==> src/rtl/fp_addsub_sched_if.sv <==
// Bundle of requester, datapath and response signals around the shared fp add/sub scheduler.
// The scheduler uses the slave modport; requesters and the datapath together form the master side.
interface fp_addsub_sched_if #(
    parameter int P_WORD = 16,
    parameter int P_NREQ = 4
);
    logic                     cfg_en;
    logic [P_NREQ-1:0]        req_vld;
    logic [P_NREQ-1:0]        req_rdy;
    logic [P_NREQ*P_WORD-1:0] req_a;
    logic [P_NREQ*P_WORD-1:0] req_b;
    logic [P_NREQ-1:0]        req_op;
    logic [P_NREQ*3-1:0]      req_rnd;
    logic [P_WORD-1:0]        dp_a;
    logic [P_WORD-1:0]        dp_b;
    logic                     dp_op;
    logic [2:0]               dp_rnd;
    logic [P_WORD-1:0]        dp_z;
    logic [7:0]               dp_status;
    logic [P_NREQ-1:0]        rsp_vld;
    logic [P_WORD-1:0]        rsp_z;
    logic [7:0]               rsp_status;
    logic                     idle;

    modport master (
        output cfg_en, req_vld, req_a, req_b, req_op, req_rnd, dp_z, dp_status,
        input  req_rdy, dp_a, dp_b, dp_op, dp_rnd, rsp_vld, rsp_z, rsp_status, idle
    );

    modport slave (
        input  cfg_en, req_vld, req_a, req_b, req_op, req_rnd, dp_z, dp_status,
        output req_rdy, dp_a, dp_b, dp_op, dp_rnd, rsp_vld, rsp_z, rsp_status, idle
    );
endinterface

==> src/rtl/fp_addsub_sched.sv <==
// Round-robin front end sharing one fixed-latency fp add/sub datapath among P_NREQ requesters.
// A requester tag travels beside the datapath so each result returns to its originator.
module fp_addsub_sched #(
    parameter int P_EXP  = 5,
    parameter int P_FRAC = 10,
    parameter int P_BIAS = 15,
    parameter int P_WORD = 1 + P_FRAC + P_EXP,
    parameter int P_NREQ = 4,
    parameter int P_LAT  = 2,
    parameter int P_TW   = $clog2(P_NREQ)
) (
    input  logic             clk,
    input  logic             rst,
    fp_addsub_sched_if.slave bus
);

    if (P_NREQ < 2 || P_NREQ > 8 || P_LAT < 0 || P_LAT > 8 || P_BIAS < 0) begin : g_param_check
        $error("fp_addsub_sched: parameter out of supported range");
    end

    logic [P_WORD-1:0] req_a_arr   [P_NREQ];
    logic [P_WORD-1:0] req_b_arr   [P_NREQ];
    logic [2:0]        req_rnd_arr [P_NREQ];

    for (genvar gi = 0; gi < P_NREQ; gi++) begin : g_unpack
        assign req_a_arr[gi]   = bus.req_a[gi*P_WORD +: P_WORD];
        assign req_b_arr[gi]   = bus.req_b[gi*P_WORD +: P_WORD];
        assign req_rnd_arr[gi] = bus.req_rnd[gi*3 +: 3];
    end

    logic [P_TW-1:0]   ptr_q, ptr_d;
    logic [P_WORD-1:0] dp_a_q, dp_a_d;
    logic [P_WORD-1:0] dp_b_q, dp_b_d;
    logic              dp_op_q, dp_op_d;
    logic [2:0]        dp_rnd_q, dp_rnd_d;
    logic              tag_vld_q [P_LAT+1];
    logic [P_TW-1:0]   tag_q     [P_LAT+1];
    logic [P_NREQ-1:0] rsp_vld_q, rsp_vld_d;
    logic [P_WORD-1:0] rsp_z_q, rsp_z_d;
    logic [7:0]        rsp_status_q, rsp_status_d;

    logic [P_TW-1:0]   gnt_idx;
    logic              gnt_found;
    logic [P_NREQ-1:0] gnt;
    logic              accept;
    logic              inflight;
    int                arb_cand;

    // Circular first-set search starting just after the last granted requester.
    always_comb begin
        gnt_found = 1'b0;
        gnt_idx   = ptr_q;
        arb_cand  = 0;
        for (int k = 1; k <= P_NREQ; k++) begin
            arb_cand = int'(ptr_q) + k;
            if (arb_cand >= P_NREQ) begin
                arb_cand = arb_cand - P_NREQ;
            end
            if (!gnt_found && bus.req_vld[P_TW'(arb_cand)]) begin
                gnt_found = 1'b1;
                gnt_idx   = P_TW'(arb_cand);
            end
        end
        gnt          = '0;
        gnt[gnt_idx] = gnt_found;
    end

    assign bus.req_rdy = gnt & {P_NREQ{bus.cfg_en & ~rst}};
    assign accept      = |(bus.req_vld & bus.req_rdy);

    always_comb begin
        ptr_d        = ptr_q;
        dp_a_d       = dp_a_q;
        dp_b_d       = dp_b_q;
        dp_op_d      = dp_op_q;
        dp_rnd_d     = dp_rnd_q;
        rsp_vld_d    = '0;
        rsp_z_d      = rsp_z_q;
        rsp_status_d = rsp_status_q;
        // Operand registers only move on an accept so the datapath inputs stay quiet otherwise.
        if (accept) begin
            ptr_d    = gnt_idx;
            dp_a_d   = req_a_arr[gnt_idx];
            dp_b_d   = req_b_arr[gnt_idx];
            dp_op_d  = bus.req_op[gnt_idx];
            dp_rnd_d = req_rnd_arr[gnt_idx];
        end
        if (tag_vld_q[P_LAT]) begin
            rsp_vld_d[tag_q[P_LAT]] = 1'b1;
            rsp_z_d                 = bus.dp_z;
            rsp_status_d            = bus.dp_status;
        end
    end

    always_ff @(posedge clk) begin
        if (rst) begin
            ptr_q        <= P_TW'(P_NREQ - 1);
            dp_a_q       <= '0;
            dp_b_q       <= '0;
            dp_op_q      <= 1'b0;
            dp_rnd_q     <= '0;
            rsp_vld_q    <= '0;
            rsp_z_q      <= '0;
            rsp_status_q <= '0;
            for (int s = 0; s <= P_LAT; s++) begin
                tag_vld_q[s] <= 1'b0;
                tag_q[s]     <= '0;
            end
        end else begin
            ptr_q        <= ptr_d;
            dp_a_q       <= dp_a_d;
            dp_b_q       <= dp_b_d;
            dp_op_q      <= dp_op_d;
            dp_rnd_q     <= dp_rnd_d;
            rsp_vld_q    <= rsp_vld_d;
            rsp_z_q      <= rsp_z_d;
            rsp_status_q <= rsp_status_d;
            tag_vld_q[0] <= accept;
            tag_q[0]     <= gnt_idx;
            for (int s = 1; s <= P_LAT; s++) begin
                tag_vld_q[s] <= tag_vld_q[s-1];
                tag_q[s]     <= tag_q[s-1];
            end
        end
    end

    always_comb begin
        inflight = 1'b0;
        for (int s = 0; s <= P_LAT; s++) begin
            inflight = inflight | tag_vld_q[s];
        end
    end

    assign bus.idle       = ~inflight & ~(|rsp_vld_q);
    assign bus.dp_a       = dp_a_q;
    assign bus.dp_b       = dp_b_q;
    assign bus.dp_op      = dp_op_q;
    assign bus.dp_rnd     = dp_rnd_q;
    assign bus.rsp_vld    = rsp_vld_q;
    assign bus.rsp_z      = rsp_z_q;
    assign bus.rsp_status = rsp_status_q;

endmodule

==> src/flat_wrapper.sv <==
// flat-port wrapper written by rule: the top's interface ports become plain ports
module fp_addsub_sched_flat 
#(
    parameter int P_EXP  = 5,
    parameter int P_FRAC = 10,
    parameter int P_BIAS = 15,
    parameter int P_WORD = 1 + P_FRAC + P_EXP,
    parameter int P_NREQ = 4,
    parameter int P_LAT  = 2,
    parameter int P_TW   = $clog2(P_NREQ)
)
  (clk, rst, bus_cfg_en, bus_req_vld, bus_req_a, bus_req_b, bus_req_op, bus_req_rnd, bus_dp_z, bus_dp_status, bus_req_rdy, bus_dp_a, bus_dp_b, bus_dp_op, bus_dp_rnd, bus_rsp_vld, bus_rsp_z, bus_rsp_status, bus_idle);
  fp_addsub_sched_if #(.P_WORD(P_WORD), .P_NREQ(P_NREQ)) bus_i ();
  input  logic clk;
  input  logic rst;
  input wire logic [$bits(bus_i.cfg_en)-1:0] bus_cfg_en;
  input wire logic [$bits(bus_i.req_vld)-1:0] bus_req_vld;
  input wire logic [$bits(bus_i.req_a)-1:0] bus_req_a;
  input wire logic [$bits(bus_i.req_b)-1:0] bus_req_b;
  input wire logic [$bits(bus_i.req_op)-1:0] bus_req_op;
  input wire logic [$bits(bus_i.req_rnd)-1:0] bus_req_rnd;
  input wire logic [$bits(bus_i.dp_z)-1:0] bus_dp_z;
  input wire logic [$bits(bus_i.dp_status)-1:0] bus_dp_status;
  output wire logic [$bits(bus_i.req_rdy)-1:0] bus_req_rdy;
  output wire logic [$bits(bus_i.dp_a)-1:0] bus_dp_a;
  output wire logic [$bits(bus_i.dp_b)-1:0] bus_dp_b;
  output wire logic [$bits(bus_i.dp_op)-1:0] bus_dp_op;
  output wire logic [$bits(bus_i.dp_rnd)-1:0] bus_dp_rnd;
  output wire logic [$bits(bus_i.rsp_vld)-1:0] bus_rsp_vld;
  output wire logic [$bits(bus_i.rsp_z)-1:0] bus_rsp_z;
  output wire logic [$bits(bus_i.rsp_status)-1:0] bus_rsp_status;
  output wire logic [$bits(bus_i.idle)-1:0] bus_idle;
  assign bus_i.cfg_en = bus_cfg_en;
  assign bus_i.req_vld = bus_req_vld;
  assign bus_i.req_a = bus_req_a;
  assign bus_i.req_b = bus_req_b;
  assign bus_i.req_op = bus_req_op;
  assign bus_i.req_rnd = bus_req_rnd;
  assign bus_i.dp_z = bus_dp_z;
  assign bus_i.dp_status = bus_dp_status;
  assign bus_req_rdy = bus_i.req_rdy;
  assign bus_dp_a = bus_i.dp_a;
  assign bus_dp_b = bus_i.dp_b;
  assign bus_dp_op = bus_i.dp_op;
  assign bus_dp_rnd = bus_i.dp_rnd;
  assign bus_rsp_vld = bus_i.rsp_vld;
  assign bus_rsp_z = bus_i.rsp_z;
  assign bus_rsp_status = bus_i.rsp_status;
  assign bus_idle = bus_i.idle;
  fp_addsub_sched #(.P_EXP(P_EXP), .P_FRAC(P_FRAC), .P_BIAS(P_BIAS), .P_WORD(P_WORD), .P_NREQ(P_NREQ), .P_LAT(P_LAT), .P_TW(P_TW)) u_core (.clk(clk), .rst(rst), .bus(bus_i));
endmodule
==> config.mk <==
export PLATFORM = ihp-sg13g2
export DESIGN_NAME = fp_addsub_sched_flat
export DESIGN_NICKNAME = d
export VERILOG_FILES = /design/src/rtl/fp_addsub_sched_if.sv /design/src/rtl/fp_addsub_sched.sv /design/src/flat_wrapper.sv
export SDC_FILE = /design/constraint.sdc
export NUM_CORES = 1
export LEC_CHECK = 0
export BUFFER_PORTS_ARGS = -buffer_cell sg13g2_buf_1
export CORE_MARGIN = 20
export CORE_UTILIZATION = 53
export CTS_CLUSTER_SIZE = 6
export DETAILED_ROUTE_END_ITERATION = 8
export PLACE_DENSITY = 0.88
export SLEW_MARGIN = 20
export SYNTH_ARGS = -nofsm -noshare
export SYNTH_HDL_FRONTEND = slang
export SYNTH_SLANG_ARGS = --single-unit
export TNS_END_PERCENT = 100
==> constraint.sdc <==
create_clock -name clk -period 3.52 [get_ports clk]
set_input_delay 0.704 -clock clk [delete_from_list [all_inputs] [get_ports clk]]
set_output_delay 0.704 -clock clk [all_outputs]
set_load 0.02 [all_outputs]
# Word-level counts from Yosys, hierarchy flattened
# Memories as Yosys holds them, arrays and structs flattened.
# Index checks and enable logic that the tools add are counted.
# totals
output_inout_bits,69
ram_bits,9
regBits,66
in_bits,175
n_memories,2
# mem_list
name,words,width,read_ports,rd_ports_with_merged_regs,write_ports,line,text
u_core.tag_q,3,2,3,0,3,fp_addsub_sched.sv:37,logic [P_TW-1:0] tag_q [P_LAT+1];
u_core.tag_vld_q,3,1,3,0,3,fp_addsub_sched.sv:36,logic tag_vld_q [P_LAT+1];
# classes
mux,48
reduce_logical,11
bitwise_logic,18
n_addsub,8
n_lt_le_gt_ge,13
# op_table
op,count
binary-select mux 16 bit (select 2 bit),2
2-to-1 mux 16 bit,4
2-to-1 mux 2 bit,11
2-to-1 mux 1 bit,21
"< comparator 2 x 4 -> 1 bit, second input constant",4
AND 4 bit,3
"greater-or-equal comparator 3 bit, second input constant",4
binary-select mux 1 bit (select 2 bit),5
OR 1 bit,8
OR reduction 4 bit,2
"subtractor 2 x 1 -> 2 bit, second input constant",4
"adder 2 x 2 -> 3 bit, second input constant",2
binary-select mux 3 bit (select 2 bit),1
"< comparator 2 x 3 -> 1 bit, second input constant",2
2-to-1 mux 3 bit,2
logical AND 1 bit,5
"adder 2 x 3 -> 4 bit, second input constant",1
demux 1 bit (select 2 bit),2
"greater-or-equal comparator 2 x 1 -> 1 bit, second input constant",2
"greater-or-equal comparator 4 x 3 -> 1 bit, second input constant",1
inverter 1 bit,4
"adder 2 x 1 -> 3 bit, second input constant",1
zero test 1 bit,3
inverter 2 -> 3 bit,1
2 further kinds,3

# Logic depth before layout (Yosys ltp)
# Gate-level depths: netlist of the first run.
# depth
word_depth,25
mapped_depth,9
mapped_depth_nobuf,5

# Least setup slack after synthesis of the first run
# No wires, ideal clock.
# synth_path
kind,input-to-output
start,input rst
end,output bus_req_rdy[2]
cell_stages,7
arrival_time_ns,1.506
setup_slack_ns,1.310
cell_sequence,buf_2 > nand3b_1 > buf_4 > or4_1 > buf_8 > buf_16 > nor2_1
# synth_via
elab_chain_cells,3
# synth_rtl
item,line,text
start: declaration,flat_wrapper.sv:15,input logic rst;
inverter 1 bit,fp_addsub_sched.sv:68,assign bus.req_rdy = gnt & {P_NREQ{bus.cfg_en & ~rst}};
AND 1 bit,fp_addsub_sched.sv:68,
AND 4 bit,fp_addsub_sched.sv:68,
end: declaration,flat_wrapper.sv:24,output wire logic [$bits(bus_i.req_rdy)-1:0] bus_req_rdy;
# No other way between the ends.

# Worst setup path in the final report of the first run
# layout_path
start,input bus_req_vld[3]
end,output bus_req_rdy[0]
# layout_via
elab_chain_cells,19
# layout_rtl
item,line,text
start: declaration,flat_wrapper.sv:17,input wire logic [$bits(bus_i.req_vld)-1:0] bus_req_vld;
binary-select mux 1 bit (select 2 bit),fp_addsub_sched.sv:59,if (!gnt_found && bus.req_vld[P_TW'(arb_cand)]) begin
2-to-1 mux 1 bit (implied by the code) (2 in series),fp_addsub_sched.sv:59,
2-to-1 mux 1 bit,fp_addsub_sched.sv:59,
zero test 1 bit,fp_addsub_sched.sv:59,
logical AND 1 bit,fp_addsub_sched.sv:59,
2-to-1 mux 1 bit,fp_addsub_sched.sv:59,
zero test 1 bit,fp_addsub_sched.sv:59,
logical AND 1 bit,fp_addsub_sched.sv:59,
(+2 left out),n/a,
logical AND 1 bit,fp_addsub_sched.sv:59,
2-to-1 mux 2 bit,fp_addsub_sched.sv:59,
< comparator 2 x 3 -> 1 bit (implied by the code) / greater-or-equal comparator 2 x 1 -> 1 bit (equally long branches),fp_addsub_sched.sv:65,gnt[gnt_idx] = gnt_found;
logical AND 1 bit (implied by the code),fp_addsub_sched.sv:65,
2-to-1 mux 1 bit (implied by the code),fp_addsub_sched.sv:65,
demux 1 bit (select 2 bit),fp_addsub_sched.sv:65,
AND 4 bit (no line) *,n/a,
AND 4 bit *,fp_addsub_sched.sv:68,
# Every way passes the cells marked *; elsewhere a longest branch is shown, timed or not. The select of a mux whose other input is x is not followed.

==> out/summary.txt, run 1 <==
num rows = 33
Vias = 5,344
Final #Nets = 1,078
CTS root buffer = buf_4
share of layout cells above drive strength 1 = 0.0596
Syn Area/Cell = 15.9 um2
post-route minimum period = 2470 ps
number of cells on the critical path = 7
Yosys cell types = 27
synth warn = 3
Worst Tran Pin Value = 351 ps
Post-Syn Area = 8770 um2
IO buf count = 243
unrepaired setup endpoints after global routing = false
Post-CTS Setup Inserts = 0
CTS Buffer Depth = 2
final hold violations = 0
fin crit share = 0.702
H-tree depth = 4
placed cell count = 884
Critical Path End Type = output port
setup_tns = 0 ps
leading area contributor after synthesis = dfrbpq_1
R2R depth = 9
Crit path max-delay family = simple AND/OR/NAND/NOR gates
Initial Utilization = 0.549
max-fanout violation count = 1
Chip Width = 169 um
vias per cell = 5.90
overall power = 2.23 mW
Resize count post-CTS = 0
power density cells = 200 nW/um2
hold_buf cts = 0
worst-path cell chain = buf_1, or4_1, nand3b_1, buf_1, nor4_1, and2_1, buf_1
post-layout util = 0.698
failing checks = max-fanout violations
Critical Path Start Type = input port
final slew viol count = 0
n_diodes = 0
gr usage total = 0.114
Setup WS post-layout = 1050 ps
post-DP HPWL = 20,700 um
commonest cells after routing, fill and taps aside = buf_1 (322), o21ai_1 (75), dfrbpq_1 (75), tiehi (75), nand3_1 (72)
Inserted Clock Buffers = 17
Die Ht = 169 um
largest net degree at the start of global routing = 17
Leakage = 363 nW
Worst Path Arrival = 1770 ps
vias in the first global route = 5,320
Worst VDD drop = 0.00345 V
CTS clk-pin slew, worst paths = 30 ps
initial antenna violation count = 0
first-pass GRT wire length = 36,700 um
Initial DRT Pass Iterations = 5
routability cong. = 0.622
DIE AREA = 28,400 um2
HP Class = flip-flop to flip-flop
final wirelength = 24,300 um
Starting DRT DRC Count = 340
CP peak stage delay = 190 ps
CTS tree = built
Setup violations, final = 0
sequential area share after synthesis = 0.419
# fillers = 786
routed len/inst = 26.8 um
Synth Instances = 552
Slew headroom = 0.860
maxcap violations = 0
post-synthesis register bit count = 75
# DRC = 0
total congestion overflow = 0
Clk Latency, worst-skew pair = 330 ps
synth top area cells = dfrbpq_1 (42%), o21ai_1 (7.8%), nand3_1 (7.4%)
Clock Skew = 4.49 ps
Max Clk Rate = 0.405 GHz
Worst Setup Path Type = input port to output port
WP buf/inv = 3
CP required = 2820 ps
post-route ant nets = 0
CP Max Fanout = 8
most frequent CP cell = buf_1
area grow syn2layout = 27.2%
hold path cells = 1
pre-CTS setup slack = 1070 ps
most common cell after layout, fill and taps aside = buf_1
CTS Sinks = 75
Synth top area share = 0.419
Slowest-stage cell, CP = nor4_1
Finished Layout Cells = 906
Ports = 244
Core Box Area = 16,000 um2
status = complete, but fails checks
tap cell count = 0
-- per-stage QoR --
step	area (um2)	hold WS, ps
5_1_grt	11200	261
4_1_cts	11200	258
3_5_place_dp	10700	253
2_1_floorplan	9310	246
3_3_place_gp	10700	247
6_report	11200	259
-- layout make-up --
cell class | instances | area (um2) | share of cell area
tie | 75 | 544 | 0.0488
timing repair buffer | 322 | 2340 | 0.209
multi-input combinational | 407 | 4150 | 0.372
clock buffer | 17 | 392 | 0.0351
clock inverter | 5 | 27.2 | 0.00244
inverter | 5 | 27.2 | 0.00244
sequential | 75 | 3670 | 0.329
-- worst reg2reg max path, delay by kind of cell (launching register included) --
family                 cells  stage delay (ps)
AOI/OAI and AO/OA          2              310
and+or+nand+nor            3              400
DFF                        1              270
buffers and inverters      4              720
-- power breakdown --
group	internal (mW)	switching, mW
Sequential	1.23	0.0232
Clock	0.346	0.224
Combinational	0.145	0.257
-- Yosys cell counts --
library cell  count
nor2_2            1
buf_8            14
inv_1             5
o21ai_1          75
nand2b_1          4
nand3_1          72
and2_1           37
a221oi_1         36
tiehi             1
buf_16            3
dfrbpq_1         75
a21oi_2          33
buf_1            20
or4_1             3
nand2_2           2
nand3b_1          2
a21o_1            3
nor2b_1           8
or3_1            36
nor3_2            1
and3_1            1
buf_4            10
nand2_1          50
nor4_1            3
buf_2            17
a21oi_1          34
nor2_1            6
-- kinds of logic after synthesis --
kind of cell / synth area share
simple gates: 0.242
compound gates: 0.231
flops: 0.419
buf+inv: 0.107
other cells: 0.000827
-- routing by layer --
layer	share of wire	global-route usage	wire [um]
Metal2	0.51	0.297	12300
Metal4	0.059	0.00498	1430
Metal3	0.43	0.171	10500
Metal5	0	0	0
-- state kept, by name, indices dropped and copies added, names as in the netlist --
| signal | flops |
|---|---|
| u_core.bus.dp_a | 16 |
| u_core.bus.dp_b | 16 |
| u_core.bus.rsp_z | 16 |
| u_core.bus.rsp_status | 8 |
| u_core.tag_q | 6 |
| u_core.bus.rsp_vld | 4 |
| u_core.bus.dp_rnd | 3 |
| u_core.tag_vld_q | 3 |
| u_core.ptr_q | 2 |
| u_core.bus.dp_op | 1 |
-- final timing paths --
check / end / from / slack [ps]
hold / removal: u_core.tag_q[0][5]$_SDFF_PP0_ / u_core.tag_q[0][3]$_SDFF_PP0_ / 260
hold reg to reg: u_core.tag_q[0][5]$_SDFF_PP0_ / u_core.tag_q[0][3]$_SDFF_PP0_ / 260
setup / recovery: bus_req_rdy[0] / bus_req_vld[3] / 1050
setup reg to reg: u_core.bus.dp_a[2]$_SDFFE_PP0P_ / u_core.ptr_q[1]$_SDFFE_PP1P_ / 1700
(Power assumes the default switching activity.)
==> run 2: changes to the inputs <==
Settings changed: CORE_UTILIZATION 53 to 45, PLACE_DENSITY 0.88 to 0.79.
Clock period 3.52 ns to 2.23 ns, I/O delays scaled along.
==> run 2 against run 1 <==
The flow still finishes with violations (max-fanout violations). First-iteration DRC count shrank 5.9%. Critical path depth down 1. Register-to-register slack got worse by 1100 ps. Setup slack got worse by 770 ps. Sequential share of layout area shrank 1.4 points. Flip-flop and latch count did not move. Die area is 13% higher. Critical endpoint is now bus_req_rdy[2].
==> out/summary.txt, run 2 (synthesized netlist as in run 1, its figures left out) <==
n_diodes = 0
Worst Setup Path Type = input port to output port
sw power = 889 uW
Inserted Clock Buffers = 17
R2R setup slack = 580 ps
# DRC = 0
H-tree depth = 4
vias in the first global route = 5,220
Slew headroom = 0.891
initial antenna violation count = 0
Worst VDD drop = 0.00355 V
R2R depth = 7
GRT busiest layer = Metal2
overall power = 4.16 mW
final slew viol count = 0
Clock Skew = 16.7 ps
post-route minimum period = 1950 ps
maxcap violations = 0
post-layout util = 0.614
reg2reg end = u_core.bus.dp_b[11]$_SDFFE_PP0P_
Vias = 5,019
hold_buf cts = 0
Hold WS = 253 ps
failing checks = max-fanout violations
max-fanout violation count = 1
routability cong. = 0.614
power density cells = 357 nW/um2
area grow syn2layout = 32.7%
GRT Metal3 Usage = 0.167
tap cell count = 0
hold path cells = 1
origin of the worst min-delay path = u_core.tag_q[0][1]$_SDFF_PP0_
Critical Path Start Type = input port
CTS tree = built
Sw Share = 0.214
Clk pwr share = 0.368
Resize count post-CTS = 0
Core Box Area = 18,900 um2
first-pass GRT wire length = 35,600 um
Worst Path Arrival = 1500 ps
CP required = 1780 ps
share of layout cells above drive strength 1 = 0.0664
Ports = 244
CTS Sinks = 75
Starting DRT DRC Count = 320
worst setup path start = bus_req_vld[3]
Hold EP = u_core.tag_q[0][3]$_SDFF_PP0_
Chip Width = 180 um
Setup violations, final = 0
Critical Path End Type = output port
CTS Buffer Depth = 2
unrepaired setup endpoints after global routing = false
gr usage total = 0.0987
# fillers = 1,056
fin crit share = 0.873
Max Clk Rate = 0.514 GHz
setup_tns = 0 ps
commonest cells after routing, fill and taps aside = buf_1 (327), o21ai_1 (75), dfrbpq_1 (75), tiehi (75), nand3_1 (72)
Metal4 Use GR = 0.000992
Worst Tran Pin Value = 273 ps
routed len/inst = 26.1 um
final hold violations = 0
Post-CTS Setup Inserts = 0
status = complete, but fails checks
Initial DRT Pass Iterations = 4
IO buf count = 243
Comb pwr share = 0.155
largest net degree at the start of global routing = 17
Die Ht = 180 um
Final #Nets = 1,090
Clk Latency, worst-skew pair = 300 ps
final wirelength = 23,900 um
HP Class = flip-flop to flip-flop
post-route ant nets = 0
total congestion overflow = 0
internal power = 3.27 mW
DIE AREA = 32,300 um2
num rows = 36
Initial Utilization = 0.463
Seq pwr share = 0.477
CTS clk-pin slew, worst paths = 30 ps
CP Max Fanout = 6
CTS root buffer = buf_8
most common cell after layout, fill and taps aside = buf_1
vias per cell = 5.47
post-DP HPWL = 20,400 um
worst flop-to-flop path startpoint = u_core.ptr_q[1]$_SDFFE_PP1P_
Metal2 Usage GRT = 0.234
Leakage = 513 nW
==> run 2: changes by cell type in the layout (fill, tap and decap cells not counted) <==
cell,change
buf_16,+16
buf_8,-14
buf_1,+5
buf_2,+4
buf_4,+1
==> run 2: power by group through the flow <==
stage / Combinational (mW) / Clock (mW) / Sequential (mW)
global placement: 0.633 / 0 / 2.00
detailed placement: 0.640 / 0 / 2.00
CTS: 0.642 / 1.56 / 1.99
finish: 0.646 / 1.53 / 1.98
global route: 0.713 / 1.61 / 1.99
floorplan: 0.429 / 0 / 2.04
==> run 2: final cells by class <==
cell class,count,area (um2),area share
multi-input combinational,407,4150,0.357
sequential,75,3670,0.316
timing repair buffer,334,2460,0.212
clock buffer,17,749,0.0644
tie,75,544,0.0468
clock inverter,5,27.2,0.00234
inverter,5,27.2,0.00234
==> run 2: worst max path at each step <==
stage                                 to  slack, ps  depth (start not counted)
after floorplan           bus_req_rdy[2]        540                          7
after global placement    bus_req_rdy[2]        350                          6
after detailed placement  bus_req_rdy[2]        290                          6
after CTS                 bus_req_rdy[2]        290                          6
after global routing      bus_req_rdy[2]        210                          6
final                     bus_req_rdy[2]        280                          6
==> run 2: per-stage QoR <==
stage / cell area, um2 / worst slack [ps] / cells
CTS: 11600 / 286 / 918
global placement: 10900 / 350 / 896
detailed placement: 10900 / 285 / 896
finish: 11600 / 284 / 918
floorplan: 9310 / 536 / 626
global route: 11600 / 214 / 918
==> run 2: worst max-delay path: stages <==
cell,delay (ps)
buf_1,120
or4_1,160
nand3b_1,200
or4_1,300
nor2_1,130
buf_1,150
==> run 2: metal layers <==
layer   part of all wire  vias up  wire length, um
Metal1                 -     2715                -
Metal2              0.49     2196            11600
Metal3              0.49      108            11800
Metal4             0.023        0              560
Metal5                 0        -                0
==> run 3: changes to the inputs <==
Settings changed: CELL_PAD_IN_SITES_DETAIL_PLACEMENT from default to 1, CELL_PAD_IN_SITES_GLOBAL_PLACEMENT from default to 1, CORE_UTILIZATION 45 to 34.
==> run 3 against run 2 <==
Flip-flop and latch count stayed put. Count of clock-buffer cells in the layout unchanged. Non-clock buffer count increased by 5. Sequential power is essentially flat. The flow still finishes with violations (max-fanout violations). Clock power hardly changed. Via count increased by 1.1%. Cell count grew 0.54%. Clock skew down 5.7 ps. Core utilization is 15 points lower. Fmax shrank 5.3%.
==> out/summary.txt, run 3 (synthesized netlist as in run 1, its figures left out) <==
failing checks = max-fanout violations
final slew viol count = 0
power density cells = 359 nW/um2
setup_tns = 0 ps
CP peak stage delay = 250 ps
most frequent CP cell = buf_1
Metal4 routed WL = 229 um
total congestion overflow = 0
hold_buf cts = 0
status = complete, but fails checks
fin crit share = 0.922
Die Ht = 201 um
final wirelength = 26,900 um
CTS root buffer = buf_8
DR WL Metal3 = 13,200 um
worst flop-to-flop path startpoint = u_core.ptr_q[0]$_SDFFE_PP1P_
CTS clk-pin slew, worst paths = 30 ps
gr usage total = 0.0885
first-pass GRT wire length = 39,600 um
Starting DRT DRC Count = 275
Critical Path Start Type = input port
commonest cells after routing, fill and taps aside = buf_1 (332), o21ai_1 (75), dfrbpq_1 (75), tiehi (75), nand3_1 (72)
worst setup path start = bus_req_vld[3]
Chip Width = 201 um
CTS Sinks = 75
Clk Latency, worst-skew pair = 300 ps
Vias = 5,074
most common cell after layout, fill and taps aside = buf_1
Final #Nets = 1,095
post-route ant nets = 0
routed len/inst = 29.1 um
R2R depth = 7
post-DP HPWL = 22,900 um
final hold violations = 0
Ports = 244
max-fanout violation count = 1
Worst Path Arrival = 1610 ps
CTS tree = built
Slowest-stage cell, CP = nand3b_1
Critical Path End = bus_req_rdy[0]
CP required = 1780 ps
worst-path cell chain = buf_1, or4_1, nand3b_1, buf_1, nor4_1, and2_1, buf_1
R2R setup slack = 550 ps
Max Clk Rate = 0.486 GHz
tap cell count = 0
reg2reg end = u_core.bus.dp_b[10]$_SDFFE_PP0P_
initial antenna violation count = 0
Critical Path End Type = output port
post-layout util = 0.469
n_diodes = 0
Worst VDD drop = 0.00642 V
Core Box Area = 24,800 um2
Post-CTS Setup Inserts = 0
origin of the worst min-delay path = u_core.tag_q[0][2]$_SDFF_PP0_
# DRC = 0
Initial DRT Pass Iterations = 4
CTS Buffer Depth = 2
share of layout cells above drive strength 1 = 0.0661
Inserted Clock Buffers = 17
CP Max Fanout = 7
Setup violations, final = 0
vias per cell = 5.50
vias in the first global route = 5,511
Worst Tran Pin Value = 337 ps
post-route minimum period = 2060 ps
Initial Utilization = 0.353
Slew headroom = 0.866
Resize count post-CTS = 0
routability cong. = 0.599
Leakage = 790 nW
unrepaired setup endpoints after global routing = false
Worst Setup Path Type = input port to output port
routed length on Metal2 = 13,500 um
H-tree depth = 4
area grow syn2layout = 32.9%
Clock Skew = 10.9 ps
maxcap violations = 0
IO buf count = 243
largest net degree at the start of global routing = 17
DIE AREA = 40,300 um2
num rows = 41
HP Class = flip-flop to flip-flop
## run 3: changes by cell type in the layout (fill, tap and decap cells not counted)
cell	before	now
buf_1	327	332
buf_2	4	5
buf_8	2	1
## run 3: how the worst min path moves through the flow
stage                     cells after the start                       endpoint
after floorplan                               1  u_core.tag_q[0][2]$_SDFF_PP0_
after global placement                        1  u_core.tag_q[0][2]$_SDFF_PP0_
after detailed placement                      1  u_core.tag_q[0][2]$_SDFF_PP0_
after CTS                                     1  u_core.tag_q[0][4]$_SDFF_PP0_
after global routing                          1  u_core.tag_q[0][4]$_SDFF_PP0_
final                                         1  u_core.tag_q[0][4]$_SDFF_PP0_
## run 3: area by class of cell
class                           count  area (um2)
Timing Repair Buffer              339        2480
Fill cell                        1838       13200
Multi-Input combinational cell    407        4150
Clock buffer                       17         749
Inverter                            5        27.2
Sequential cell                    75        3670
Clock inverter                      5        27.2
Tie cell                           75         544
## run 3: metrics by stage
step	area (um2)	hold slack, ps	instances	power [mW]	worst slack (ps)
6_report	11700	249	923	4.19	174
5_1_grt	11700	219	923	4.36	91.4
4_1_cts	11700	253	923	4.22	204
3_5_place_dp	10900	253	901	2.66	198
3_3_place_gp	10900	248	901	2.64	254
2_1_floorplan	9310	246	626	2.47	536
## run 3: routing by layer
metal   up-vias  track usage  part of all wire
Metal5        -            0                 0
Metal4        0            0            0.0085
Metal3       56        0.150              0.49
Metal2     2303        0.210              0.50
Metal1     2715            -                 -
## run 3: report_power, final
part           internal (mW)  switching, mW
clock network           1.08          0.462
logic                  0.243          0.420
registers               1.95         0.0341
total                   3.27          0.915
## run 3: worst max-delay path: cells and delay by family
family                 cells  cell delay [ps]
buffers and inverters      3              420
and+or+nand+nor            4              730
